$ cat src/rtl/app_stage_sequencer.sv
// Purpose: runs the six CGRA application stages in order, one request at a time, with a per-stage watchdog.
// Latency: START to first STEP_REQ is 1 cycle; each done adds a 1-cycle GAP; the last GAP is followed by 1 FIN cycle.
// Backpressure: a stage holds its level request until its done pulse, a watchdog timeout or ABORT. START while BUSY is ignored.
// Optional: `define APP_SEQ_PERF_CNT_EN adds the per-stage and total cycle counters.
module app_stage_sequencer #(
  parameter int CNT_W = 32,
  parameter int TMO_W = 24
) (
  input  logic             CPU_CLK,
  input  logic             CPU_RESETn,
  input  logic             START,
  input  logic             ABORT,
  input  logic [5:0]       SKIP_MASK,
  input  logic [TMO_W-1:0] TIMEOUT_LIMIT,
  output logic [5:0]       STEP_REQ,
  input  logic [5:0]       STEP_DONE,
  output logic             BUSY,
  output logic             DONE,
  output logic             ERROR,
  output logic [2:0]       ERR_STAGE,
  output logic [2:0]       STAGE,
  input  logic [2:0]       CNT_SEL,
  output logic [CNT_W-1:0] CNT_RDATA,
  output logic [CNT_W-1:0] TOTAL_CYCLES
);

  typedef enum logic [1:0] {ST_IDLE, ST_REQ, ST_GAP, ST_FIN} state_t;

  state_t           state_q, state_d;
  logic [2:0]       stg_q, stg_d;
  logic [5:0]       skip_q;
  logic [TMO_W-1:0] limit_q;
  logic [TMO_W-1:0] wd_q;
  logic [TMO_W-1:0] wd_inc;
  logic             start_acc;
  logic             cur_done;
  logic             abort_hit;
  logic             timeout;
  logic [3:0]       nxt;
  logic [5:0]       req_d;
  logic             busy_d;
  logic             done_d;
  logic [2:0]       stage_d;

  // Lowest unskipped stage at or above 'from'; bit 3 flags that one exists.
  function automatic logic [3:0] find_next(input logic [5:0] mask, input logic [2:0] from);
    logic [3:0] r;
    r = 4'b0000;
    for (int i = 5; i >= 0; i--) begin
      if (!mask[i] && (i >= int'(from))) r = {1'b1, 3'(i)};
    end
    return r;
  endfunction

  assign start_acc = (state_q == ST_IDLE) && START;
  assign abort_hit = (state_q != ST_IDLE) && ABORT;
  assign cur_done  = (state_q == ST_REQ) && STEP_DONE[stg_q];
  // Watchdog value including the current REQ cycle, saturating.
  assign wd_inc    = (wd_q == '1) ? wd_q : wd_q + 1'b1;
  assign timeout   = (state_q == ST_REQ) && (limit_q != '0) && (wd_inc == limit_q) && !STEP_DONE[stg_q];

  // State register and current stage index.
  always_ff @(posedge CPU_CLK or negedge CPU_RESETn) begin
    if (!CPU_RESETn) begin
      state_q <= ST_IDLE;
      stg_q   <= 3'd0;
    end else begin
      state_q <= state_d;
      stg_q   <= stg_d;
    end
  end

  // Next-state logic; ABORT beats done, done beats timeout.
  always_comb begin
    state_d = state_q;
    stg_d   = stg_q;
    nxt     = 4'b0000;
    unique case (state_q)
      ST_IDLE: begin
        if (START) begin
          nxt = find_next(SKIP_MASK, 3'd0);
          if (nxt[3]) begin
            state_d = ST_REQ;
            stg_d   = nxt[2:0];
          end else begin
            state_d = ST_FIN;
          end
        end
      end
      ST_REQ: begin
        if (ABORT)              state_d = ST_IDLE;
        else if (cur_done)      state_d = ST_GAP;
        else if (timeout)       state_d = ST_IDLE;
      end
      ST_GAP: begin
        if (ABORT) begin
          state_d = ST_IDLE;
        end else begin
          nxt = find_next(skip_q, stg_q + 3'd1);
          if (nxt[3]) begin
            state_d = ST_REQ;
            stg_d   = nxt[2:0];
          end else begin
            state_d = ST_FIN;
          end
        end
      end
      ST_FIN: state_d = ST_IDLE;
      default: state_d = ST_IDLE;
    endcase
  end

  // Output decode of the next state so every output leaves a flop.
  always_comb begin
    req_d   = 6'b000000;
    busy_d  = (state_d != ST_IDLE);
    done_d  = (state_d == ST_FIN);
    stage_d = 3'd7;
    if (state_d == ST_REQ) req_d[stg_d] = 1'b1;
    if ((state_d == ST_REQ) || (state_d == ST_GAP)) stage_d = stg_d;
  end

  // Registered control outputs; reset drops STEP_REQ immediately.
  always_ff @(posedge CPU_CLK or negedge CPU_RESETn) begin
    if (!CPU_RESETn) begin
      STEP_REQ <= 6'b000000;
      BUSY     <= 1'b0;
      DONE     <= 1'b0;
      STAGE    <= 3'd7;
    end else begin
      STEP_REQ <= req_d;
      BUSY     <= busy_d;
      DONE     <= done_d;
      STAGE    <= stage_d;
    end
  end

  // Run configuration captured on an accepted START.
  always_ff @(posedge CPU_CLK or negedge CPU_RESETn) begin
    if (!CPU_RESETn) begin
      skip_q  <= 6'b000000;
      limit_q <= '0;
    end else if (start_acc) begin
      skip_q  <= SKIP_MASK;
      limit_q <= TIMEOUT_LIMIT;
    end
  end

  // Watchdog counts REQ cycles of the current stage; cleared at start and in GAP.
  always_ff @(posedge CPU_CLK or negedge CPU_RESETn) begin
    if (!CPU_RESETn) begin
      wd_q <= '0;
    end else if (start_acc || (state_q == ST_GAP)) begin
      wd_q <= '0;
    end else if (state_q == ST_REQ) begin
      wd_q <= wd_inc;
    end
  end

  // Sticky error flag and failing stage; 7 marks an abort.
  always_ff @(posedge CPU_CLK or negedge CPU_RESETn) begin
    if (!CPU_RESETn) begin
      ERROR     <= 1'b0;
      ERR_STAGE <= 3'd0;
    end else if (start_acc) begin
      ERROR     <= 1'b0;
    end else if (abort_hit) begin
      ERROR     <= 1'b1;
      ERR_STAGE <= 3'd7;
    end else if (timeout) begin
      ERROR     <= 1'b1;
      ERR_STAGE <= stg_q;
    end
  end

`ifdef APP_SEQ_PERF_CNT_EN
  logic [CNT_W-1:0] stage_cnt_q [6];
  logic [CNT_W-1:0] total_q;

  // Saturating per-stage REQ-cycle counters and BUSY-cycle total, cleared on START.
  always_ff @(posedge CPU_CLK or negedge CPU_RESETn) begin
    if (!CPU_RESETn) begin
      for (int i = 0; i < 6; i++) stage_cnt_q[i] <= '0;
      total_q <= '0;
    end else if (start_acc) begin
      for (int i = 0; i < 6; i++) stage_cnt_q[i] <= '0;
      total_q <= '0;
    end else begin
      if ((state_q == ST_REQ) && (stage_cnt_q[stg_q] != '1))
        stage_cnt_q[stg_q] <= stage_cnt_q[stg_q] + 1'b1;
      if ((state_q != ST_IDLE) && (total_q != '1))
        total_q <= total_q + 1'b1;
    end
  end

  // Counter read mux; select 7 reads zero.
  always_comb begin
    CNT_RDATA = '0;
    if (CNT_SEL < 3'd6)       CNT_RDATA = stage_cnt_q[CNT_SEL];
    else if (CNT_SEL == 3'd6) CNT_RDATA = total_q;
  end

  assign TOTAL_CYCLES = total_q;
`else
  logic unused_cnt_sel;
  assign unused_cnt_sel = ^CNT_SEL;
  assign CNT_RDATA      = '0;
  assign TOTAL_CYCLES   = '0;
`endif

endmodule

$ cat config.mk
export PLATFORM = ihp-sg13g2
export DESIGN_NAME = app_stage_sequencer
export DESIGN_NICKNAME = d
export VERILOG_FILES = /design/src/rtl/app_stage_sequencer.sv
export SDC_FILE = /design/constraint.sdc
export NUM_CORES = 1
export LEC_CHECK = 0
export ABC_AREA = 1
export BUFFER_PORTS_ARGS = -buffer_cell sg13g2_buf_2
export CORE_ASPECT_RATIO = 1.75
export CORE_MARGIN = 22
export CORE_UTILIZATION = 35
export CTS_CLUSTER_DIAMETER = 50
export DETAILED_ROUTE_END_ITERATION = 10
export PLACE_DENSITY = 0.65
export SYNTH_ARGS = -nofsm -noshare
export SYNTH_HDL_FRONTEND = slang
export SYNTH_SLANG_ARGS = --single-unit
$ cat constraint.sdc
create_clock -name CPU_CLK -period 3.66 [get_ports CPU_CLK]
set_clock_uncertainty 0.2 [all_clocks]
set_input_delay 0.183 -clock CPU_CLK [delete_from_list [all_inputs] [get_ports CPU_CLK]]
set_output_delay 0.183 -clock CPU_CLK [all_outputs]
set_load 0.01 [all_outputs]
==> key figures, run 1 <==
Finish
  • Inserted Diodes: 0
  • Area growth, synth to finish: 23.8%
  • Nets: slightly below 800
  • Fin cells: 754
  • Finished layout cell area: between 10000 and 15000 µm²
  • Share of cells above drive strength 1: 12.5%
  • Number of fill cells in the layout: between 1000 and 1500

Run status
  • Outcome: finished, violations left
  • Failing checks: max-fanout violations

Power
  • Power Density: about 320 nW/µm²
  • Worst vdd ir: approximately 3700 µV
  • P_leak: 857 nW

Yosys
  • Area contributors post-synth: dfrbpq_1, nand2_1, o21ai_1
  • Area leader, netlist: dfrbpq_1
  • Count of cell types in the netlist: 31
  • Avg Cell Area, Syn: roughly 13 µm²
  • Post-synthesis cell count: about 620
  • Sequential area share after synthesis: roughly 45%
  • FF+latch count, synth: 74
  • Mapped cell area: 8130 µm²
  • Ys Warns: 1
  • Area share of the largest cell type after synthesis: ~45%

GRT
  • GRT Util Overall: under 10%
  • Initial antenna violation count: 0
  • Vias in the first global route: 4222
  • First-pass GRT wire length: between 20000 and 30000 µm
  • Largest net degree at the start of global routing: 17
  • Congestion Overflow GR: 0

Die
  • Die ar.: about 40000 µm²
  • Rows: 53
  • Initial core utilization: 35.4%
  • I/O Pins: ~120
  • CORE AREA: between 20000 and 25000 µm²
  • Die width: roughly 160 µm
  • TAP cells: 0
  • Die Span Y: between 200 and 250 µm

Setup path
  • CP Max Fanout: 8
  • CP Launch Type: flip-flop
  • Max stage delay on crit path: about 0.25 ns
  • Crit-path slowest cell: dfrbpq_1
  • Critical path type: flip-flop to flip-flop
  • Worst reg2reg setup slack: ~0.44 ns
  • CP Capture Type: flip-flop
  • Critical path required time: roughly 3.6 ns
  • CP arrival: roughly 3.2 ns

Timing
  • Slew @ Worst Pin: 0.370 ns
  • Max_slew headroom: between 80 and 90%
  • Fin crit share: between 80 and 90%
  • RSZ-0062 raised after global routing: false
  • Fin. Hold Viols: 0
  • Pins over their slew limit: 0
  • Pins over their fanout limit: 1
  • Setup Viol. Count Final: 0
  • Maximum clock frequency: 311 MHz
  • Setup tns final: 0 ns
  • Final Critical Period: roughly 3.2 ns

Clocking
  • Clock-pin transition on the worst setup and hold timing paths: around 0.03 ns
  • Clock Path Buffers: 2
  • TritonCTS clock tree: done
  • CTS root buf: buf_8
  • Worst skew pair latency: 0.30 ns
  • CTS H-tree depth: 4
  • Sink Count: between 70 and 80
  • Clock buffer count from CTS: 17

Run
  • Max cap viols: 0

Placed design
  • Placed cells: about 700
  • Area after DPL: slightly below 9000 µm²
  • Dpl hpwl: about 15000 µm
  • PortBufs: between 50 and 60
  • Final Wtd Congestion: approximately 0.6

Drt
  • Pre-antenna DRT Iters: 4
  • Post-DR wirelength/cell: between 20 and 30 µm
  • Routed wire length: 18900 µm
  • Drt initial violations: about 270
  • DRC violations left: 0
  • Via count: about 4200
  • ANT nets after route: 0
  • Via density: about 5.5

Hold path
  • Worst hold path class: input port to flip-flop
[layer usage]
metal	part of all wire (%)	up-vias	wire length [µm]	global-route usage, %
Metal2	54	1880	10200	18.4
Metal5	0	-	0	0
Metal4	5.7	0	1070	0.381
Metal3	40	117	7660	9.24
Metal1	-	2158	-	-
[final timing paths]
kind	start	endpoint	cells after the start
max	wd_q[0]$_DFFE_PN0P_	STEP_REQ[4]$_DFF_PN0_	25
min	START	skip_q[3]$_DFFE_PN0P_	5
max reg2reg	wd_q[0]$_DFFE_PN0P_	STEP_REQ[4]$_DFF_PN0_	25
min reg2reg	skip_q[3]$_DFFE_PN0P_	skip_q[3]$_DFFE_PN0P_	2
max in group asynchronous	CPU_RESETn	limit_q[17]$_DFFE_PN0P_	5
min in group asynchronous	CPU_RESETn	wd_q[20]$_DFFE_PN0P_	2
[worst max-delay path, delay by kind of cell, from the launching register on]
family,cells,cell delay [ns]
buffers and inverters,4,0.50
DFF,1,0.25
xor gates and xnor gates,1,0.07
and+or+nand+nor,20,2.08
[cells in the final DEF, fill, tap and decap left out]
master / count
a21o_1: 1
a21oi_1: 20
a21oi_2: 2
a221oi_1: 1
a22oi_1: 5
and2_1: 1
and3_1: 1
buf_1: 44
buf_16: 16
buf_2: 55
buf_4: 5
buf_8: 1
dfrbpq_1: 74
dlygate4sd3_1: 33
inv_1: 84
inv_2: 1
mux2_1: 1
nand2_1: 137
nand2_2: 4
nand2b_1: 7
nand3_1: 32
nand3b_1: 1
nand4_1: 11
nor2_1: 39
nor2_2: 2
nor2b_1: 10
nor2b_2: 1
nor3_1: 10
nor3_2: 7
nor4_1: 2
o21ai_1: 64
tielo: 64
xnor2_1: 18
[cell families after synthesis]
logic type | count (synthesis) | share of synthesized area (%)
DFF | 74 | 44.6
xor gates and xnor gates | 18 | 3.21
AOI/OAI and AO/OA | 93 | 10.7
and+or+nand+nor | 265 | 26.8
other | 1 | 0.0893
buffers and inverters | 164 | 14.3
muxes | 1 | 0.223
[layout make-up]
cell class / instances / area, µm² / share of cell area, %
multi-input combinational: 377 / 3330 / 33.1
clock buffer: 17 / 749 / 7.44
inverter: 79 / 432 / 4.29
timing repair buffer: 137 / 1430 / 14.2
clock inverter: 6 / 32.7 / 0.324
tie: 64 / 464 / 4.61
sequential: 74 / 3630 / 36.0
[what timing repair did]
action                                  in CTS  in global routing
setup buffers                                0                  1
gates resized for setup                      0                  0
hold buffers                                33                  0
endpoints found under the setup margin       0                  4
endpoints found under the hold margin       33                  0
[per-stage QoR]
stage | power, W | util [%] | hold WS [ns] | setup slack [ns]
floorplan | 0.00205 | - | 0.0798 | 0.777
global placement | 0.00231 | 38.0 | 0.0919 | 0.453
detailed placement | 0.00231 | 38.0 | 0.0963 | 0.393
CTS | 0.00328 | 43.7 | 0.0356 | 0.364
global route | 0.00344 | 43.8 | 0.0724 | 0.0375
finish | 0.00326 | 43.8 | 0.0483 | 0.442
[flip-flops by register name (all words and copies together) (netlist names)]
register   flops
BUSY           1
state_q        2
STAGE          3
limit_q       24
STEP_REQ       6
ERROR          1
DONE           1
ERR_STAGE      3
wd_q          24
skip_q         6
stg_q          3
[report_power, final]
part | switching (W) | total (W) | internal [W]
sequential | 0.0000852 | 0.00150 | 0.00141
combinational | 0.000533 | 0.000834 | 0.000302
clock | 0.000276 | 0.000935 | 0.000658
[Yosys cell counts, drive strengths merged]
| library cell | instances |
|---|---|
| nor2 | 41 |
| a21oi | 22 |
| and2 | 1 |
| inv | 79 |
| nand3b | 1 |
| mux2 | 1 |
| nor2b | 11 |
| xnor2 | 18 |
| a221oi | 1 |
| nand4 | 11 |
| and3 | 1 |
| buf | 85 |
| nor3 | 17 |
| dfrbpq | 74 |
| o21ai | 64 |
| nand2 | 141 |
| nor4 | 2 |
| a22oi | 5 |
| nand3 | 32 |
| tielo | 1 |
| a21o | 1 |
| nand2b | 7 |
Note: power is estimated with default switching activity, not from simulation.
==> run 2: changes to the inputs <==
--- a/config.mk
+++ b/config.mk
@@ -7,12 +7,12 @@
 export LEC_CHECK = 0
 export ABC_AREA = 1
 export BUFFER_PORTS_ARGS = -buffer_cell sg13g2_buf_2
-export CORE_ASPECT_RATIO = 1.75
+export CORE_ASPECT_RATIO = 0.7
 export CORE_MARGIN = 22
-export CORE_UTILIZATION = 35
+export CORE_UTILIZATION = 39
 export CTS_CLUSTER_DIAMETER = 50
 export DETAILED_ROUTE_END_ITERATION = 10
-export PLACE_DENSITY = 0.65
+export PLACE_DENSITY = 0.7
 export SYNTH_ARGS = -nofsm -noshare
 export SYNTH_HDL_FRONTEND = slang
 export SYNTH_SLANG_ARGS = --single-unit
==> run 2 against run 1 <==
Net effect: the flow still finishes with violations (max-fanout violations); sequential power about the same; combinational power fell by 2.5%; clock power is essentially flat; global-route usage increased by 0.19 points; hold slack gained 0.052 ns; largest power group unchanged; highest routed layer unchanged.
==> key figures, run 2 (synthesis results as in run 1) <==
Run status
  • Outcome: finished, violations left
  • Failing checks: max-fanout violations

Timing
  • Fin. Hold Viols: 0
  • RSZ-0062 raised after global routing: false
  • Final Critical Period: 3.34 ns
  • Setup Viol. Count Final: 0
  • Max_slew headroom: ~89%
  • Setup tns final: 0 ns
  • Pins over their fanout limit: 1
  • Slew @ Worst Pin: between 0.2 and 0.3 ns
  • Fin crit share: 91.2%
  • Pins over their slew limit: 0
  • Maximum clock frequency: approximately 300 MHz

GRT
  • Largest net degree at the start of global routing: 17
  • Initial antenna violation count: 0
  • Congestion Overflow GR: 0
  • Vias in the first global route: 4264
  • First-pass GRT wire length: ~28000 µm
  • GRT Util Overall: under 10%

Drt
  • Metal3 WL: about 8200 µm
  • Routed wire length: roughly 18000 µm
  • ANT nets after route: 0
  • Metal4 routed WL: about 370 µm
  • Pre-antenna DRT Iters: 4
  • Via count: between 4000 and 5000
  • DRC violations left: 0
  • Post-DR wirelength/cell: 24.7 µm
  • Wire length on Metal2: 9710 µm
  • Drt initial violations: 210
  • Max Used Layer: Metal4
  • Via density: about 5.5

Setup path
  • Reg2reg start: wd_q[0]$_DFFE_PN0P_
  • WP buf/inv: 3
  • CP Cell Sequence: nand2_2, nor3_2, nand4_1, nor3_2, nand4_1, buf_2, nor3_2, nand3_1, nor3_2, nand3_1, nor3_2, nand3_1, buf_4, buf_2, nand2_1, xnor2_1, nor2_1, nand2_1, nor2_2, nand3_1, nand2_2, nand2_2, nand3_1, nor2b_1
  • CP delay by family, top: simple AND/OR/NAND/NOR gates
  • CP Capture Type: flip-flop
  • Start point of the critical path: wd_q[0]$_DFFE_PN0P_
  • Crit-path slowest cell: dfrbpq_1
  • CP Launch Type: flip-flop
  • CP Max Fanout: 8
  • Critical path required time: 3.63 ns
  • Max stage delay on crit path: between 0.2 and 0.3 ns
  • Critical path type: flip-flop to flip-flop
  • CP arrival: approximately 3.3 ns

Die
  • CORE AREA: around 20000 µm²
  • I/O Pins: ~120
  • Rows: 31
  • Die Span Y: around 160 µm
  • Die width: 217 µm
  • Initial core utilization: 40.3%
  • TAP cells: 0
  • Die ar.: 35700 µm²

Clocking
  • Worst skew pair latency: 0.29 ns
  • CTS H-tree depth: 4
  • Clock Path Buffers: 2
  • Post_cts resized: 0
  • Clock-pin transition on the worst setup and hold timing paths: roughly 0.03 ns
  • Clock buffer count from CTS: 17
  • Sink Count: between 70 and 80
  • CTS root buf: buf_8
  • TritonCTS clock tree: done

Finish
  • Commonest non-fill, non-tap cells in the layout: nand2_1, inv_1, dfrbpq_1, o21ai_1, tielo
  • Inserted Diodes: 0
  • Area growth, synth to finish: 22.5%
  • Multi-input logic area: approximately 3300 µm²
  • Number of fill cells in the layout: around 1200
  • Biggest regs: limit_q x24, wd_q x24
  • Share of cells above drive strength 1: between 10% and 20%
  • Nets: 782
  • Commonest non-fill, non-tap cell in the layout: nand2_1
  • FF/Latch Area: roughly 3600 µm²

Power
  • P_leak: 695 nW
  • Total Power: between 0.003 and 0.004 W
  • Worst vdd ir: ~17000 µV
  • Power Density: about 330 nW/µm²

Hold path
  • Min-delay src: STEP_DONE[3]
  • Worst hold path class: input port to flip-flop

Placed design
  • Final Wtd Congestion: 0.550
  • Dpl hpwl: around 15000 µm
  • PortBufs: 54

Run
  • Max cap viols: 0
==> run 2: cell count changes in the layout (fill, tap and decap cells not counted) <==
cell | previous run | this run
buf_4 | 5 | 1
buf_2 | 55 | 56
buf_1 | 44 | 36
==> run 2: worst register-to-register path: stages (launching register included) <==
cell and delay (ns):
dfrbpq_1 0.25, nand2_2 0.09, nor3_2 0.10, nand4_1 0.18
nor3_2 0.17, nand4_1 0.13, buf_2 0.11, nor3_2 0.12
nand3_1 0.15, nor3_2 0.13, nand3_1 0.14, nor3_2 0.12
nand3_1 0.13, buf_4 0.13, buf_2 0.11, nand2_1 0.06
xnor2_1 0.14, nor2_1 0.08, nand2_1 0.11, nor2_2 0.07
nand3_1 0.16, nand2_2 0.08, nand2_2 0.09, nand3_1 0.11
nor2b_1 0.05
==> run 2: final timing paths <==
path / endpoint / slack, ns / cells past startpoint
max in group asynchronous: limit_q[4]$_DFFE_PN0P_ / 2.16 / 5
setup reg to reg: STEP_REQ[4]$_DFF_PN0_ / 0.32 / 24
setup / recovery: STEP_REQ[4]$_DFF_PN0_ / 0.32 / 24
min in group asynchronous: stg_q[2]$_DFF_PN0_ / 0.30 / 2
hold / removal: DONE$_DFF_PN0_ / 0.10 / 6
hold reg to reg: wd_q[11]$_DFFE_PN0P_ / 0.12 / 2
==> run 2: metal layers <==
layer	vias to the layer above	global-route usage, %
Metal2	1886	17.2
Metal5	-	0
Metal4	0	0.0258
Metal1	2140	-
Metal3	92	11.2
==> run 2: where the power goes <==
group          switching [W]  internal [W]
sequential         0.0000987       0.00141
clock               0.000277      0.000658
combinational       0.000520      0.000293
==> run 2: timing repair <==
action	in CTS	in global routing
setup buffers	0	1
hold buffers	33	0
hold endpoints to repair	36	0
setup endpoints to repair	0	1
==> run 2: area by class of cell <==
cell class | count | area share [%]
Clock inverter | 6 | 0.328
Multi-Input combinational cell | 377 | 33.5
Sequential cell | 74 | 36.4
Timing Repair Buffer | 126 | 13.3
Inverter | 79 | 4.34
Tie cell | 64 | 4.66
Clock buffer | 17 | 7.52
==> run 2: through the flow <==
step | util [%] | cells | setup slack [ns] | hold slack, ns | instance area [µm²]
3_5_place_dp | 42.7 | 686 | 0.367 | 0.109 | 8630
2_1_floorplan | - | 679 | 0.777 | 0.0798 | 8590
6_report | 49.3 | 743 | 0.323 | 0.100 | 9960
4_1_cts | 49.3 | 742 | 0.346 | 0.0884 | 9950
5_1_grt | 49.3 | 743 | 0.0272 | 0.115 | 9960
3_3_place_gp | 42.7 | 686 | 0.425 | 0.103 | 8630
==> run 3: changes to the inputs <==
==> constraint.sdc (replaced) <==
create_clock -name CPU_CLK -period 3.66 [get_ports CPU_CLK]
set_clock_uncertainty 0.2 [all_clocks]
set_input_delay 0.366 -clock CPU_CLK [delete_from_list [all_inputs] [get_ports CPU_CLK]]
set_output_delay 0.366 -clock CPU_CLK [all_outputs]
set_load 0.01 [all_outputs]
==> run 3 against run 2 <==
Net effect: the flow still finishes with violations (max-fanout violations); global-route usage is 0.090 points lower; die area stayed put; routed wire length decreased by 1.2%; total power decreased by 0.82%; combinational power fell by 2.7%; critical endpoint is now ERR_STAGE[2]$_DFFE_PN0P_; largest cell class unchanged; largest power group unchanged.
==> key figures, run 3 (synthesis results as in run 1) <==
Finish
  • Inserted Diodes: 0
  • Biggest regs: limit_q x24, wd_q x24
  • Area growth, synth to finish: 16.1%
  • Nets: 752
  • Number of fill cells in the layout: 1223
  • Share of cells above drive strength 1: 12.8%
  • Finished layout cell area: 9440 µm²
  • Commonest non-fill, non-tap cells in the layout: nand2_1, inv_1, dfrbpq_1, o21ai_1, tielo
  • Commonest non-fill, non-tap cell in the layout: nand2_1

Timing
  • Maximum clock frequency: a little under 300 MHz
  • Pins over their fanout limit: 1
  • Final Critical Period: 3.41 ns
  • Setup Viol. Count Final: 0
  • Fin. Hold Viols: 0
  • Max_slew headroom: 89.0%
  • Fin crit share: roughly 93%
  • Slew @ Worst Pin: 0.275 ns
  • Pins over their slew limit: 0
  • Final hold slack: between 0.03 and 0.04 ns

Drt
  • Routed wire length: approximately 18000 µm
  • DRC violations left: 0
  • ANT nets after route: 0
  • Drt initial violations: 171
  • Metal4 routed WL: ~360 µm
  • Post-DR wirelength/cell: between 20 and 30 µm
  • Pre-antenna DRT Iters: 4
  • Wire length on Metal2: about 9700 µm
  • Via count: 3923
  • Via density: roughly 5.5
  • Max Used Layer: Metal4
  • Metal3 WL: between 8000 and 9000 µm

GRT
  • Largest net degree at the start of global routing: 17
  • Initial antenna violation count: 0
  • Vias in the first global route: between 4000 and 5000
  • GRT Util Overall: between 6 and 7%
  • First-pass GRT wire length: 27400 µm
  • Congestion Overflow GR: 0

Setup path
  • CP Capture Type: flip-flop
  • Crit-path slowest cell: dfrbpq_1
  • CP Max Fanout: 8
  • Max stage delay on crit path: around 0.25 ns
  • Critical path type: flip-flop to flip-flop
  • CP Launch Type: flip-flop
  • Critical path required time: 3.63 ns
  • CP delay by family, top: simple AND/OR/NAND/NOR gates
  • CP Cell Sequence: nand2_2, nor3_2, nand4_1, buf_2, nor3_2, nand4_1, buf_2, nor3_2, nand3_1, nor3_2, nand3_1, nor3_2, nand3_1, buf_2, buf_1, nand3_1, nand2_1, nor2_1, nand2_1, nor2_1, nand3_1, buf_1, a21oi_1, o21ai_1
  • CP arrival: approximately 3.4 ns
  • WP buf/inv: 5

Power
  • Clock power share: between 20% and 30%
  • Internal power: approximately 0.0023 W
  • Switching share of power: ~28%
  • Worst vdd ir: 9800 µV
  • Switching pwr: 0.000888 W
  • Comb power frac: between 20% and 30%
  • Power Density: ~340 nW/µm²
  • P_leak: between 700 and 800 nW
  • Seq pwr share: a little under half

Hold path
  • Worst hold path class: input port to flip-flop

Die
  • Initial core utilization: 40.3%
  • Die width: around 220 µm
  • I/O Pins: 122
  • Rows: 31
  • Die Span Y: roughly 160 µm
  • TAP cells: 0
  • CORE AREA: 20200 µm²
  • Die ar.: approximately 36000 µm²

Clocking
  • CTS root buf: buf_8
  • Clock buffer count from CTS: 17
  • Clock-pin transition on the worst setup and hold timing paths: about 0.030 ns
  • Post-CTS setup buffers: 0
  • Post-CTS Hold Fix Bufs: 0
  • TritonCTS clock tree: done
  • Worst skew pair latency: approximately 0.3 ns
  • Sink Count: 74
  • CTS H-tree depth: 4
  • Clock Path Buffers: 2
  • Post_cts resized: 0

Run status
  • Outcome: finished, violations left
  • Failing checks: max-fanout violations

Run
  • Max cap viols: 0

Placed design
  • PortBufs: 54
  • Area after DPL: about 8600 µm²
  • Dpl hpwl: ~15000 µm
  • Final Wtd Congestion: 0.551
==> run 3: layout make-up <==
class | instances | area, µm² | area share, %
flip-flops and latches | 74 | 3630 | 38.4
clock buffers | 17 | 749 | 7.94
multi-input cells | 377 | 3330 | 35.3
repair buffers | 96 | 800 | 8.48
tie cells | 64 | 464 | 4.92
inverters | 79 | 432 | 4.58
clock inverters | 6 | 32.7 | 0.346
==> run 3: final timing paths <==
kind	from	endpoint	slack, ns	cells past startpoint
worst max-delay path	wd_q[0]$_DFFE_PN0P_	ERR_STAGE[2]$_DFFE_PN0P_	0.25	24
worst min-delay path	TIMEOUT_LIMIT[17]	limit_q[17]$_DFFE_PN0P_	0.04	3
worst max register to register	wd_q[0]$_DFFE_PN0P_	ERR_STAGE[2]$_DFFE_PN0P_	0.25	24
worst min register to register	wd_q[11]$_DFFE_PN0P_	wd_q[11]$_DFFE_PN0P_	0.12	2
max in group asynchronous	CPU_RESETn	limit_q[5]$_DFFE_PN0P_	2.43	4
min in group asynchronous	CPU_RESETn	ERR_STAGE[2]$_DFFE_PN0P_	0.09	1
==> run 3: per-stage QoR <==
step	setup slack, ns	TNS, ns	std cells	util (%)	power (W)
global placement	0.433	0	688	42.8	0.00226
global route	-0.0577	-0.457	713	46.7	0.00340
finish	0.252	0	713	46.7	0.00323
CTS	0.327	0	711	46.6	0.00324
floorplan	0.777	0	679	-	0.00205
detailed placement	0.342	0	688	42.8	0.00229
==> run 3: power by group through the flow <==
stage | Clock, W | Sequential (W) | Combinational [W]
after CTS | 0.000945 | 0.00151 | 0.000784
final | 0.000933 | 0.00151 | 0.000791
after detailed placement | 0 | 0.00152 | 0.000774
after global placement | 0 | 0.00151 | 0.000752
after global routing | 0.000977 | 0.00153 | 0.000895
after floorplan | 0 | 0.00148 | 0.000575
==> run 3: metal layers <==
layer,global-route usage (%),up-vias
Metal5,0,-
Metal4,0.0515,0
Metal2,16.8,1762
Metal3,11.1,82
Metal1,-,2079
==> run 3: worst reg2reg max path, stage delays in order, from the launching register on <==
cell and delay, ns:
dfrbpq_1 0.25, nand2_2 0.09, nor3_2 0.12, nand4_1 0.14, buf_2 0.12, nor3_2 0.13, nand4_1 0.15, buf_2 0.12
nor3_2 0.11, nand3_1 0.16, nor3_2 0.13, nand3_1 0.14, nor3_2 0.13, nand3_1 0.13, buf_2 0.13, buf_1 0.16
nand3_1 0.10, nand2_1 0.07, nor2_1 0.06, nand2_1 0.07, nor2_1 0.07, nand3_1 0.16, buf_1 0.17, a21oi_1 0.10
o21ai_1 0.06
